===== src/rtl/bitonic_8_be_arbiter.sv =====
// Round-robin front end sharing one pipelined 8-input bitonic backend between NREQ requesters.
// Optional sticky protocol checker enabled by defining BITONIC_BE_ARB_CHECK_EN.
module bitonic_8_be_arbiter #(
  parameter int DATAWIDTH  = 8,
  parameter int DATALENGTH = 8,
  parameter int NREQ       = 4,
  parameter int BE_LATENCY = 3,
  parameter int OUT_DEPTH  = 4
) (
  input  logic                                 clk_i,
  input  logic                                 rstn_i,
  input  logic [NREQ-1:0]                      req_valid_i,
  output logic [NREQ-1:0]                      req_ready_o,
  input  logic [NREQ*DATALENGTH*DATAWIDTH-1:0] req_data_i,
  output logic                                 be_valid_o,
  output logic [DATALENGTH*DATAWIDTH-1:0]      be_x_o,
  input  logic                                 be_valid_i,
  input  logic [DATALENGTH*DATAWIDTH-1:0]      be_y_i,
  output logic [NREQ-1:0]                      rsp_valid_o,
  input  logic [NREQ-1:0]                      rsp_ready_i,
  output logic [NREQ*DATALENGTH*DATAWIDTH-1:0] rsp_data_o,
  output logic                                 err_o
);

  localparam int VW  = DATALENGTH * DATAWIDTH;
  localparam int IDW = $clog2(NREQ);
  localparam int PW  = $clog2(OUT_DEPTH);
  localparam int CW  = $clog2(OUT_DEPTH + 1);

  function automatic logic [IDW-1:0] wrap_add(input logic [IDW-1:0] base, input int off);
    int s;
    s = int'(base) + off;
    return IDW'(s % NREQ);
  endfunction

  logic [IDW-1:0] rr_ptr, win_id, cand, be_id;
  logic           win_vld;
  logic [CW-1:0]  credit [NREQ];

  logic [BE_LATENCY-1:0] tag_vld;
  logic [IDW-1:0]        tag_id [BE_LATENCY];

  logic [PW-1:0]  wr_ptr [NREQ];
  logic [PW-1:0]  rd_ptr [NREQ];
  logic [CW-1:0]  count  [NREQ];
  logic [VW-1:0]  mem    [NREQ][OUT_DEPTH];
  logic [NREQ-1:0] push, pop;

  // NOTE: every always_comb output gets a default first, so no path can infer a latch.
  always_comb begin
    win_vld     = 1'b0;
    win_id      = '0;
    cand        = '0;
    req_ready_o = '0;
    for (int k = 0; k < NREQ; k++) begin
      cand = wrap_add(rr_ptr, k);
      if (!win_vld && req_valid_i[cand] && credit[cand] != '0) begin
        win_vld = 1'b1;
        win_id  = cand;
      end
    end
    if (win_vld) req_ready_o[win_id] = 1'b1;
  end

  // NOTE: sequential state uses non-blocking assignments so every register samples pre-edge values.
  always_ff @(posedge clk_i or negedge rstn_i) begin
    if (!rstn_i) begin
      rr_ptr     <= '0;
      be_valid_o <= 1'b0;
      be_x_o     <= '0;
      be_id      <= '0;
      tag_vld    <= '0;
      for (int s = 0; s < BE_LATENCY; s++) tag_id[s] <= '0;
    end else begin
      be_valid_o <= win_vld;
      if (win_vld) begin
        be_x_o <= req_data_i[win_id*VW +: VW];
        be_id  <= win_id;
        rr_ptr <= wrap_add(win_id, 1);
      end
      // The tag pipe trails be_valid_o so its last stage coincides with be_valid_i.
      tag_vld[0] <= be_valid_o;
      tag_id[0]  <= be_id;
      for (int s = 1; s < BE_LATENCY; s++) begin
        tag_vld[s] <= tag_vld[s-1];
        tag_id[s]  <= tag_id[s-1];
      end
    end
  end

  always_comb begin
    push = '0;
    pop  = '0;
    for (int i = 0; i < NREQ; i++) begin
      push[i] = tag_vld[BE_LATENCY-1] && (tag_id[BE_LATENCY-1] == IDW'(i));
      pop[i]  = rsp_valid_o[i] && rsp_ready_i[i];
    end
  end

  always_ff @(posedge clk_i or negedge rstn_i) begin
    if (!rstn_i) begin
      for (int i = 0; i < NREQ; i++) begin
        wr_ptr[i] <= '0;
        rd_ptr[i] <= '0;
        count[i]  <= '0;
        credit[i] <= CW'(OUT_DEPTH);
      end
    end else begin
      for (int i = 0; i < NREQ; i++) begin
        if (push[i]) wr_ptr[i] <= wr_ptr[i] + 1'b1;
        if (pop[i])  rd_ptr[i] <= rd_ptr[i] + 1'b1;
        count[i]  <= count[i] + CW'(push[i]) - CW'(pop[i]);
        credit[i] <= credit[i] - CW'(req_ready_o[i]) + CW'(pop[i]);
      end
    end
  end

  // NOTE: FIFO storage is not reset; the counts alone decide what is visible.
  always_ff @(posedge clk_i) begin
    for (int i = 0; i < NREQ; i++) begin
      if (push[i]) mem[i][wr_ptr[i]] <= be_y_i;
    end
  end

  always_comb begin
    rsp_valid_o = '0;
    rsp_data_o  = '0;
    for (int i = 0; i < NREQ; i++) begin
      rsp_valid_o[i] = (count[i] != '0);
      if (count[i] != '0) rsp_data_o[i*VW +: VW] = mem[i][rd_ptr[i]];
    end
  end

`ifdef BITONIC_BE_ARB_CHECK_EN
  always_ff @(posedge clk_i or negedge rstn_i) begin
    if (!rstn_i) err_o <= 1'b0;
    else if (be_valid_i != tag_vld[BE_LATENCY-1]) err_o <= 1'b1;
  end
`else
  logic unused_be_valid;
  assign unused_be_valid = be_valid_i;
  assign err_o           = 1'b0;
`endif

endmodule


===== config.mk =====
export PLATFORM = asap7
export DESIGN_NAME = bitonic_8_be_arbiter
export DESIGN_NICKNAME = d
export VERILOG_FILES = /design/src/rtl/bitonic_8_be_arbiter.sv
export SDC_FILE = /design/constraint.sdc
export NUM_CORES = 1
export LEC_CHECK = 0
export BUFFER_PORTS_ARGS = -buffer_cell BUFx2_ASAP7_75t_R
export CAP_MARGIN = 5
export CORE_MARGIN = 1
export CORE_UTILIZATION = 54
export CORNER = WC
export DETAILED_ROUTE_END_ITERATION = 6
export PLACE_DENSITY = 0.84
export SLEW_MARGIN = 20
export SYNTH_ARGS = -nofsm -noshare
export SYNTH_HDL_FRONTEND = slang
export SYNTH_SLANG_ARGS = --single-unit

===== constraint.sdc =====
# times in ps, capacitances in fF
create_clock -name clk_i -period 545 [get_ports clk_i]
set_input_delay 81.75 -clock clk_i [delete_from_list [all_inputs] [get_ports clk_i]]
set_output_delay 81.75 -clock clk_i [all_outputs]
set_load 0.5 [all_outputs]

[After elaboration in Yosys (flattened, before gate mapping)]
Memory sizes are Yosys's and may differ from the RTL's.
Cells that the tools add are included.
Storage, ports and cells
  bits in registers: 118
  bits in writable memories: 1024
  bits of input ports: 331
  output and inout port bits: 330
  memories kept: 1
Memory list
  mem: depth 4, bits a word 256, read ports 4, clocked after Yosys merged registers in 0, write ports 1, line 46  | logic [VW-1:0] mem [NREQ][OUT_DEPTH];
Cells by class
  add/subtract/negate cells: 28
  magnitude comparators: 22
  eq/ne operators: 3
  shift operators: 1
  muxes and demuxes: 72
  bitwise operators: 12
  reductions and logical operators: 35
Operator list (count)
  2-to-1 mux 256 bit: 10
  2-to-1 mux 64 bit: 16
  OR reduction 256 bit: 3
  binary-select mux 64 bit (select 2 bit): 4
  demux 64 bit (select 2 bit): 4
  variable part select 256 x 9 -> 64 bit: 1
  greater-or-equal comparator 3 bit (second input constant): 12
  inverter 2 -> 3 bit: 12
  adder 3 x 1 -> 3 bit: 8
  binary-select mux 3 bit (select 2 bit): 4
  2-to-1 mux 3 bit: 8
  nonzero test 3 bit: 8
  subtractor 3 x 1 -> 3 bit: 8
  adder 2 x 1 -> 2 bit (second input constant): 10
  logical AND 1 bit: 20
  < comparator 2 x 3 -> 1 bit (second input constant): 5
  2-to-1 mux 2 bit: 7
  2-to-1 mux 1 bit: 13
  < comparator 3 x 1 -> 1 bit (second input constant): 4
  binary-select mux 1 bit (select 2 bit): 4
  adder 2 bit (second input constant): 2
  equality test 2 bit (second input constant): 2
  2-to-1 mux 4 bit: 1
  zero test 1 bit: 3
  other kinds (4): 4

[Depth between registers and ports, before layout]
Gate-level depths: netlist of the first run.
  word-level depth: 26
  depth in mapped cells: 9
  gate-level depth less buffers: 8

[Least setup slack after synthesis of the first run]
No wires, ideal clock.
  path type: flip-flop to flip-flop
  start: reg credit[4] in the netlist's numbering
  end: reg credit[1] in the netlist's numbering
  library setup time: 36.7 ps
  arrival: 504.2 ps
  data required time: 508.3 ps
  slack: 4.1 ps
  stages on the path, launching flop included: 9
  clock period less this slack: 540.9 ps
  path through: DFFASRHQNx1 -> NAND3x2 -> OA211x2 -> AOI221x1 -> NAND2x1 -> BUFx3 -> OR3x1 -> FAx1 -> INVx1
On the way
  longest elaborated chain between the ends: 25
Ends and longest elaborated chain
  from (decl): line 38  | logic [CW-1:0] credit [NREQ];
  from (signal, indexed assignment): line 106  | credit[i] <= CW'(OUT_DEPTH);
  from (signal, indexed assignment): line 113  | credit[i] <= credit[i] - CW'(req_ready_o[i]) + CW'(pop[i]);
  binary-select mux 3 bit (select 2 bit): line 57  | if (!win_vld && req_valid_i[cand] && credit[cand] != '0) begin
  2-to-1 mux 3 bit (not written as such) (2 in series): line 57
  nonzero test 3 bit: line 57
  logical AND 1 bit: line 57
  2-to-1 mux 1 bit: line 57
  zero test 1 bit: line 57
  logical AND 1 bit (2 in series): line 57
  2-to-1 mux 1 bit: line 57
  [7 not listed]
  2-to-1 mux 2 bit: line 57
  < comparator 2 x 3 -> 1 bit (not written as such) / greater-or-equal comparator 2 x 1 -> 1 bit (equally long branches): line 62  | if (win_vld) req_ready_o[win_id] = 1'b1;
  logical AND 1 bit (not written as such): line 62
  2-to-1 mux 1 bit (not written as such): line 62
  demux 1 bit (select 2 bit): line 62
  2-to-1 mux 4 bit (*): line 62
  subtractor 3 x 1 -> 3 bit (*): line 113
  adder 3 x 1 -> 3 bit (*): line 113
Mark *: on every way between the ends. The rest lies on a longest branch, timed or not. The select of a mux whose other input is x is not followed.
A chain may end at the register's enable or synchronous reset.

[Worst setup path after layout of the first run]
  start: reg count[4] in the netlist's numbering
  end: out rsp_data_o[141]
On the way
  longest elaborated chain between the ends: 2
Ends and longest elaborated chain
  from (decl): line 45  | logic [CW-1:0] count [NREQ];
  from (signal, indexed assignment): line 112  | count[i] <= count[i] + CW'(push[i]) - CW'(pop[i]);
  nonzero test 3 bit: line 130  | if (count[i] != '0) rsp_data_o[i*VW +: VW] = mem[i][rd_ptr[i]];
  2-to-1 mux 64 bit: line 130
  to (decl): line 21  | output logic [NREQ*DATALENGTH*DATAWIDTH-1:0] rsp_data_o,
Every way passes these cells.

==> impl_metrics.ini, run 1 <==
[die]
design.core.area_mm2 = 0.001435
rows = 140
fp.dieW_um = 40.00
die-area_mm2 = 0.001600
die_h_um = 40.00
start_util_pct = 54.35
boundaryPins = 661

[routing]
wl_um = 19830
ant_nets = 0
dr_total_vias = 58423
routedWlPerCell_um = 2.659
wl_m2_um = 6187
routed_via_density = 7.836
m4_length_um = 2895
routed-wl-m3_um = 9925
drtIter0Drc = 1697
drc = 0
dr.pass1.iters = 6

[setup_path]
criticalPathCategory = reg2out
cp_max_fo = 26
cp-end-kind = output pin
worstPathArrival_ps = 528
start_kind = flip-flop
cp.required_ps = 463

[synthesis]
yosys_warnings = 1
synth_xor_area_share_pct = 0.9254
synthAdderAreaFrac_pct = 0.2094
ys_seq_area_share_pct = 44.02
synth_cell_types = 38
synth_compound_area_share_pct = 26.84
synth-simple-area-share_pct = 19.22
postSynthAreaPerCell_um2 = 0.1267
netlist_instances = 6155
ys_ff_latch = 1142
syn_area_um2 = 779.9
synth_comb_area_leader = compound AO/OA/AOI/OAI gates

[sta]
fin_skew_ps = 19.14
worst_slew_pin_slew_ps = 236.5
fin_crit_sh_pct = 111.9
setup_viol = 314
slew_headroom_pct = 26.10
rsz0062_at_grt = true
hold_slack_ps = 12.07
period_minus_slack_ps = 609.9
finalSetupTns_ps = -14699
hold_viol = 0
layout_setup_ws_ps = -64.91
clock.fmax_mhz = 1640
drv_slew = 0

[clock_network]
cts_tree = done
cts-buffers-inserted = 61
clock_latency_ps = 167
clock_path_buffers = 3
cts_sinks = 1142
h-tree-depth = 2
path_clk_slew_ps = 28
clockRootBuffer = BUFx8

[placed_design]
portBuffers = 658
place.gp.congestion = 0.6428
dp_hpwl_um = 12730
place_area_um2 = 823.4

[global_route]
grt_pass1_wl_um = 28790
grt_max_degree = 66
grt_pass1_vias = 51734
track_usage_pct = 13.95
grt_overflow_total = 0

[power]
switching_share_pct = 33.88
intPower_w = 0.007904
pwr_density_cell_mw_per_mm2 = 13270
ir_worst_vdd_uv = 8518
seqPwrFrac_pct = 35.7
p_sw_w = 0.004055
clock_power_share_pct = 12.1
power_frac_comb_pct = 52.2
leakage_nw = 10630

[finish]
diodes = 0
final_net_count = 7391
layout_common_cells = AO21x1 (1052), DFFHQNx1 (1024), NOR2x1 (967)
syn2layout_area_growth_pct = 15.64
multi_input_area_um2 = 369.6
drive_gt1_share_pct = 35.52
layout_commonest_cell = AO21x1
fin_area_um2 = 901.9
seqCellArea_um2 = 343.3
nFillCells = 6453

[job]
cap_violations = 0

[worst_hold_path]
hp-class = in2reg

[outcome]
violations = negative setup slack
outcome = finished with violations
[worst max-delay path: stages (launching register included)]
cell,delay [ps]
DFFASRHQNx1,96
INVx2,23
OR3x1,72
BUFx5,66
OA21x2,52
BUFx2,31
[synth_stat cells]
library cell | n | share of area (%)
OA21x2 | 390 | 5.1
AO221x1 | 40 | 0.75
AND3x2 | 1 | 0.013
XOR2x2 | 8 | 0.16
OAI21x1 | 4 | 0.060
TIEHIx1 | 1 | 0.0056
OR3x1 | 7 | 0.079
AO21x1 | 1052 | 12
BUFx6f | 3 | 0.056
BUFx3 | 24 | 0.27
OR4x1 | 1 | 0.013
OR2x2 | 4 | 0.045
AOI221x1 | 2 | 0.052
AO32x1 | 2 | 0.030
NAND2x2 | 2 | 0.037
INVx2 | 1 | 0.0075
NAND2x1 | 524 | 5.9
DFFASRHQNx1 | 118 | 5.7
AO22x1 | 2 | 0.034
AND2x2 | 76 | 0.85
AND3x4 | 1 | 0.026
NAND3x2 | 3 | 0.11
TIELOx1 | 1 | 0.0056
AND3x1 | 110 | 1.2
XNOR2x2 | 37 | 0.76
BUFx2 | 526 | 4.9
NOR2x1 | 967 | 11
OA211x2 | 515 | 7.7
FAx1 | 8 | 0.21
BUFx4f | 1 | 0.015
AOI211x1 | 2 | 0.045
AOI22x1 | 2 | 0.037
NAND3x1 | 4 | 0.082
OA22x2 | 39 | 0.73
INVx1 | 626 | 3.5
DFFHQNx1 | 1024 | 38
AOI21x1 | 2 | 0.030
OA33x2 | 25 | 0.47
[per-stage QoR]
step	total power, W	setup WS (ps)	utilization (%)	cells
finish	0.01197	-64.91	62.85	7456
global route	0.01235	-85.40	62.85	7456
CTS	0.01169	-68.50	61.98	7403
detailed placement	0.009927	13.70	57.38	6929
global placement	0.009851	18.13	57.38	6929
floorplan	0.008751	4.061	-	6272
[layer usage]
metal	global-route usage, %	part of all wire, %	vias to the layer above
M4	4.495	15	584
M2	29.86	31	31099
M7	0	0	-
M1	-	-	21917
M6	0	0.050	0
M5	3.705	4.1	14
M3	29.85	50	4809
[area by class of cell]
class                           instances  area share, %
Multi-Input combinational cell       3830          40.98
Timing Repair Buffer                 1268          13.09
Sequential cell                      1142          38.07
Inverter                              627          3.068
Tie cell                              119         0.5771
Clock inverter                         29         0.4737
Tap cell                              351          1.135
Clock buffer                           87          2.582
Timing Repair inverter                  3        0.02425
[power by group through the flow]
stage | clock network [W] | registers (W) | logic [W]
6_report | 0.00145 | 0.00427 | 0.00625
5_1_grt | 0.00151 | 0.00432 | 0.00653
4_1_cts | 0.00145 | 0.00426 | 0.00598
3_5_place_dp | 0 | 0.00433 | 0.00559
3_3_place_gp | 0 | 0.00432 | 0.00553
2_1_floorplan | 0 | 0.00428 | 0.00447
[registers in the layout, summed over array words and instances, names as in the netlist]
signal / count
tag_id: 6
be_x_o: 64
tag_vld: 3
be_id: 2
credit: 12
be_valid_o: 1
count: 12
rd_ptr: 8
rr_ptr: 2
wr_ptr: 8
mem: 1024
[cell families after synthesis]
kind of cell / Yosys count
AO/OA/AOI/OAI: 2077
XOR/XNOR: 45
adder cells (fa/ha/maj): 8
buffers and inverters: 1181
flip-flops: 1142
other: 2
AND/OR/NAND/NOR: 1700
[final timing paths]
check	depth (start not counted)	slack [ps]	start	end
max reg2reg	11	-33	credit[5]$_DFF_PN1_	credit[8]$_DFF_PN1_
min	3	12	be_y_i[29]	mem[3][93]$_DFFE_PP_
min in group asynchronous	5	29	rstn_i	be_x_o[12]$_DFFE_PN0P_
max	5	-65	count[4]$_DFF_PN0_	rsp_data_o[141]
max in group asynchronous	5	423	rstn_i	wr_ptr[1]$_DFFE_PN0P_
min reg2reg	1	64	tag_id[3]$_DFF_PN0_	tag_id[1]$_DFF_PN0_
[what timing repair did]
item	4_1_cts	5_1_grt
cloned	30	34
setup endpoints to repair	264	328
pin swaps	38	41
endpoints found under the hold margin	1060	4
hold buffers	298	4
setup buffers	30	16
Note: power is estimated with default switching activity, not from simulation.
==> run 2: changes to the inputs <==
Clock period 545 ps to 510 ps, I/O delays scaled along.
==> run 2 against run 1 <==
The run still ends with negative setup slack unresolved; via count is 1.1% lower; total power is 7.1% higher; flip-flop and latch count stayed put; first-iteration DRC count is 7.2% lower; final cell count is 0.68% lower; sequential power is 7.0% higher; design area is 0.34% lower; clock skew is 4.6 ps lower; combinational power is 6.2% higher; core utilization is 0.21 points lower; largest cell class unchanged; largest power group unchanged; highest routed layer is now M7.
==> impl_metrics.ini, run 2 (synthesis gave the netlist of run 1 again) <==
[routing]
dr_total_vias = 57755
wl_m2_um = 6159
routedWlPerCell_um = 2.653
routed_via_density = 7.799
drc = 0
wl_um = 19640
routed-wl-m3_um = 9900
m4_length_um = 2748
dr.pass1.iters = 4
ant_nets = 0
drtIter0Drc = 1575

[setup_path]
path_cells = BUFx6f > BUFx12f > BUFx12f > NAND2x1 > OA211x2 > OA21x2 > BUFx3
start_kind = flip-flop
slowest_stage = DFFASRHQNx1
cp.required_ps = 434
cp-end-kind = output pin
criticalPathCategory = reg2out
worstPathArrival_ps = 513
max_stage_delay_ps = 89
path_buf_inv = 4
cp_max_fo = 9
crit_family = buffers and inverters
cp_common_cell = BUFx12f

[clock_network]
clock_latency_ps = 150
cts-buffers-inserted = 67
h-tree-depth = 3
cts_sinks = 1142
clock_path_buffers = 3
clockRootBuffer = BUFx8
path_clk_slew_ps = 31
cts_tree = done

[power]
intPower_w = 0.008517
seqPwrFrac_pct = 35.6
leakage_nw = 10660
switching_share_pct = 33.49
p_sw_w = 0.004295
power_frac_comb_pct = 51.8
clock_power_share_pct = 12.6
ir_worst_vdd_uv = 8171
pwr_density_cell_mw_per_mm2 = 14270

[finish]
final_net_count = 7343
syn2layout_area_growth_pct = 15.25
largest_reg_flops = 1024
nFillCells = 6547
layout_common_cells = AO21x1 (1052), DFFHQNx1 (1024), NOR2x1 (967)
diodes = 0
fin_cells = 7405
fin_area_um2 = 898.8
layout_commonest_cell = AO21x1
drive_gt1_share_pct = 34.94

[sta]
hold_slack_ps = 10.75
drv_slew = 0
clock.fmax_mhz = 1698
period_minus_slack_ps = 589.0
fin_skew_ps = 14.56
hold_viol = 0
setup_viol = 332
fin_crit_sh_pct = 115.5
worst_slew_pin_slew_ps = 186.4
rsz0062_at_grt = true
layout_setup_ws_ps = -79.03
slew_headroom_pct = 41.75

[die]
design.core.area_mm2 = 0.001435
start_util_pct = 54.35
rows = 140
fp.dieW_um = 40.00
die_h_um = 40.00
boundaryPins = 661
die-area_mm2 = 0.001600

[placed_design]
placed_cells = 6976
dp_hpwl_um = 12980
place.gp.congestion = 0.6529
place_area_um2 = 827.9
portBuffers = 658

[global_route]
track_usage_pct = 13.83
grt_pass1_wl_um = 28440
grt_max_degree = 71
grt_overflow_total = 0
grt_pass1_vias = 51707

[worst_hold_path]
hp-class = in2reg

[job]
cap_violations = 0

[outcome]
violations = negative setup slack
outcome = finished with violations
## run 2: cell count changes in the layout (fill, tap and decap cells not counted), moves of 7 or more
cell     previous run  this run
BUFx2             964       910
NAND2x1           498       507
INVx5               9         1
BUFx6f             96       103
NAND2x2            28        19
BUFx4f             19        27
## run 2: repair_timing
item / in CTS / in global routing
setup buffers: 31 / 21
endpoints found under the hold margin: 680 / 6
pin swaps: 12 / 46
endpoints found under the setup margin: 304 / 335
hold buffers: 194 / 3
cloned: 22 / 40
## run 2: metal layers
| metal | up-vias | GRT usage (%) | part of all wire, % |
|---|---|---|---|
| M1 | 21818 | - | - |
| M2 | 30815 | 28.97 | 31 |
| M5 | 16 | 3.830 | 4.2 |
| M6 | 2 | 0 | 0.020 |
| M4 | 601 | 4.843 | 14 |
| M7 | - | 0 | 0.020 |
| M3 | 4503 | 29.69 | 50 |
## run 2: final cells by class
class | instances | area [um^2] | area share (%)
Tie cell | 119 | 5.205 | 0.5791
Inverter | 627 | 27.66 | 3.077
Multi-Input combinational cell | 3830 | 369.2 | 41.07
Timing Repair Buffer | 1217 | 114.2 | 12.71
Clock inverter | 15 | 2.012 | 0.2238
Clock buffer | 104 | 26.99 | 3.002
Tap cell | 351 | 10.24 | 1.139
Sequential cell | 1142 | 343.3 | 38.20
## run 2: tightest hold or removal path, delay by kind of cell
| kind | cells | cell delay, ps |
|---|---|---|
| AND/OR/NAND/NOR | 1 | 21 |
| AO/OA/AOI/OAI | 2 | 70 |
| buffers and inverters | 1 | 23 |
## run 2: stage by stage
step	setup TNS (ps)	utilization (%)	power, W	setup slack [ps]
4_1_cts	-21748	61.59	0.01249	-83.52
6_report	-19417	62.64	0.01282	-79.03
3_3_place_gp	0	57.70	0.01057	8.838
3_5_place_dp	0	57.70	0.01065	4.952
5_1_grt	-26432	62.64	0.01323	-99.12
2_1_floorplan	-69.22	-	0.009351	-27.22
## run 2: path summary, 6_finish.rpt
kind                                     endpoint  depth (start not counted)                   from  slack (ps)
max in group asynchronous     credit[2]$_DFF_PN1_                          4                 rstn_i         397
setup reg to reg           be_x_o[20]$_DFFE_PN0P_                          8    credit[5]$_DFF_PN1_         -54
setup / recovery                   rsp_data_o[97]                          7  rd_ptr[4]$_DFFE_PN0P_         -79
hold reg to reg              tag_vld[1]$_DFF_PN0_                          1   tag_vld[0]$_DFF_PN0_          66
hold / removal             be_x_o[59]$_DFFE_PN0P_                          4        req_data_i[251]          11
min in group asynchronous  be_x_o[62]$_DFFE_PN0P_                          4                 rstn_i          13
## run 2: power groups by stage
stage / combinational (W) / clock, W / sequential, W
final: 0.00664 / 0.00161 / 0.00457
after global placement: 0.00595 / 0 / 0.00462
after CTS: 0.00631 / 0.00162 / 0.00456
after detailed placement: 0.00602 / 0 / 0.00463
after global routing: 0.00693 / 0.00168 / 0.00462
after floorplan: 0.00478 / 0 / 0.00457
==> run 3: changes to the inputs <==
Settings changed: TNS_END_PERCENT set to 10.
==> run 3 against run 2 <==
Non-clock buffer count rose by 114; sequential share of layout area decreased by 0.15 points; clock skew rose by 5.5 ps; the run still ends with negative setup slack unresolved; total power shrank 0.76%; combinational power down 2%; clock power about the same; flip-flop and latch count stayed put; worst hold slack worse by 0.40 ps; critical endpoint is now rsp_data_o[125]; final cell count up 1.5%; die area unchanged; fmax fell by 2.9%; routed wire length increased by 0.31%.
==> impl_metrics.ini, run 3 (synthesis gave the netlist of run 1 again) <==
[setup_path]
timing.rr.end = credit[8]$_DFF_PN1_
cp-end-kind = output pin
start_kind = flip-flop
crit_end = rsp_data_o[125]
worstPathArrival_ps = 530
worstRegToRegCells = 10
critPathLaunch = rd_ptr[4]$_DFFE_PN0P_
cp.required_ps = 434
r2r-start = credit[11]$_DFF_PN1_
criticalPathCategory = reg2out
cp_max_fo = 46
r2r_slack_ps = -50

[global_route]
grt_pass1_wl_um = 29020
grt_pass1_vias = 52300
grt_overflow_total = 0
track_usage_pct = 14.06
grt_max_degree = 68

[routing]
ant_nets = 0
routed_via_density = 7.789
dr.pass1.iters = 7
dr_total_vias = 58524
drtIter0Drc = 1600
routedWlPerCell_um = 2.622
drc = 0
wl_um = 19700

[finish]
final_net_count = 7452
drive_gt1_share_pct = 35.80
largest_reg_flops = 1024
layout_commonest_cell = AO21x1
fin_area_um2 = 902.4
syn2layout_area_growth_pct = 15.71
nFillCells = 6406
diodes = 0
layout_common_cells = AO21x1 (1052), BUFx2 (1026), DFFHQNx1 (1024)

[clock_network]
clock_path_buffers = 3
cts_sinks = 1142
cts_tree = done
h-tree-depth = 2
clock_latency_ps = 166
clockRootBuffer = BUFx8
cts-buffers-inserted = 61
path_clk_slew_ps = 28

[die]
die-area_mm2 = 0.001600
boundaryPins = 661
design.core.area_mm2 = 0.001435
rows = 140
die_h_um = 40.00
start_util_pct = 54.35
fp.dieW_um = 40.00

[sta]
hold_viol = 0
worst_slew_pin_slew_ps = 176.0
setup_viol = 334
slew_headroom_pct = 45.00
period_minus_slack_ps = 606.6
fin_crit_sh_pct = 118.9
drv_slew = 0
layout_setup_ws_ps = -96.62
clock.fmax_mhz = 1648
fin_skew_ps = 20.10
rsz0062_at_grt = true

[power]
design_power_total_w = 0.01273
pwr_density_cell_mw_per_mm2 = 14100
ir_worst_vdd_uv = 8442
leakage_nw = 10670

[placed_design]
dp_hpwl_um = 12950
place_area_um2 = 827.0
portBuffers = 658
post-place-ws_ps = -1.136
place.gp.congestion = 0.6474

[outcome]
outcome = finished with violations
violations = negative setup slack

[job]
cap_violations = 0

[worst_hold_path]
hp-class = in2reg
==> run 3: cell types whose count changed in the layout (fill, tap and decap cells not counted), sizes merged <==
cell,delta
BUF,+101
INV,+9
CKINVDC,-1
==> run 3: layer usage <==
layer | part of all wire [%] | track usage [%] | routed length (um) | up-vias
M6 | 0.010 | 0 | 2 | 0
M5 | 4.4 | 3.926 | 872 | 6
M4 | 15 | 4.973 | 2887 | 597
M1 | - | - | - | 22036
M7 | 0 | 0 | 0 | -
M2 | 31 | 29.45 | 6092 | 31188
M3 | 50 | 30.14 | 9847 | 4697
==> run 3: through the flow <==
stage / setup TNS, ps / utilization [%] / hold slack, ps / instances
after global placement: 0 / 57.63 / 68.28 / 6964
after floorplan: -66.19 / - / 33.66 / 6272
after global routing: -29232 / 62.89 / 0.05211 / 7514
final: -22533 / 62.89 / 10.36 / 7514
after CTS: -24604 / 62.53 / 0.03524 / 7488
after detailed placement: -1.442 / 57.63 / 67.86 / 6964
==> run 3: repair_timing <==
| action | CTS | global route |
|---|---|---|
| pin swaps | 41 | 41 |
| setup endpoints to repair | 329 | 349 |
| gates cloned | 28 | 9 |
| hold buffers | 357 | 6 |
| setup buffers | 27 | 11 |
| endpoints found under the hold margin | 1080 | 7 |
==> run 3: cell type report <==
| type | count | area (um^2) | share of cell area (%) |
|---|---|---|---|
| multi-input cells | 3830 | 368.6 | 40.85 |
| flip-flops and latches | 1142 | 343.3 | 38.05 |
| repair buffers | 1331 | 118.6 | 13.15 |
| inverters | 627 | 27.60 | 3.059 |
| clock buffers | 91 | 26.23 | 2.907 |
| well taps | 351 | 10.24 | 1.134 |
| tie cells | 119 | 5.205 | 0.5768 |
| clock inverters | 22 | 2.493 | 0.2763 |
| repair inverters | 1 | 0.05832 | 0.006463 |
==> run 3: worst min-delay path by stage <==
stage                             start                      to  slack, ps  cells past startpoint
floorplan                        rstn_i    credit[11]$_DFF_PN1_         34                      0
global placement    tag_id[4]$_DFF_PN0_     tag_id[2]$_DFF_PN0_         68                      1
detailed placement  tag_id[2]$_DFF_PN0_     tag_id[0]$_DFF_PN0_         68                      1
CTS                     req_data_i[121]  be_x_o[57]$_DFFE_PN0P_       0.04                      4
global route             req_data_i[21]  be_x_o[21]$_DFFE_PN0P_       0.05                      4
finish                       be_y_i[46]    mem[3][46]$_DFFE_PP_         10                      3
==> run 3: critical path, stage by stage, from the launching register on <==
cell         delay (ps)
DFFASRHQNx1         101
BUFx6f               49
BUFx16f              44
NAND2x1              38
OA211x2              44
OA21x2               37
BUFx2                29
==> run 3: report_power, final <==
group | leakage [nW] | switching (W) | total, W | internal (W)
logic | 6770 | 0.00285 | 0.00653 | 0.00368
clock network | 603 | 0.000743 | 0.00162 | 0.000880
registers | 3300 | 0.000681 | 0.00457 | 0.00389
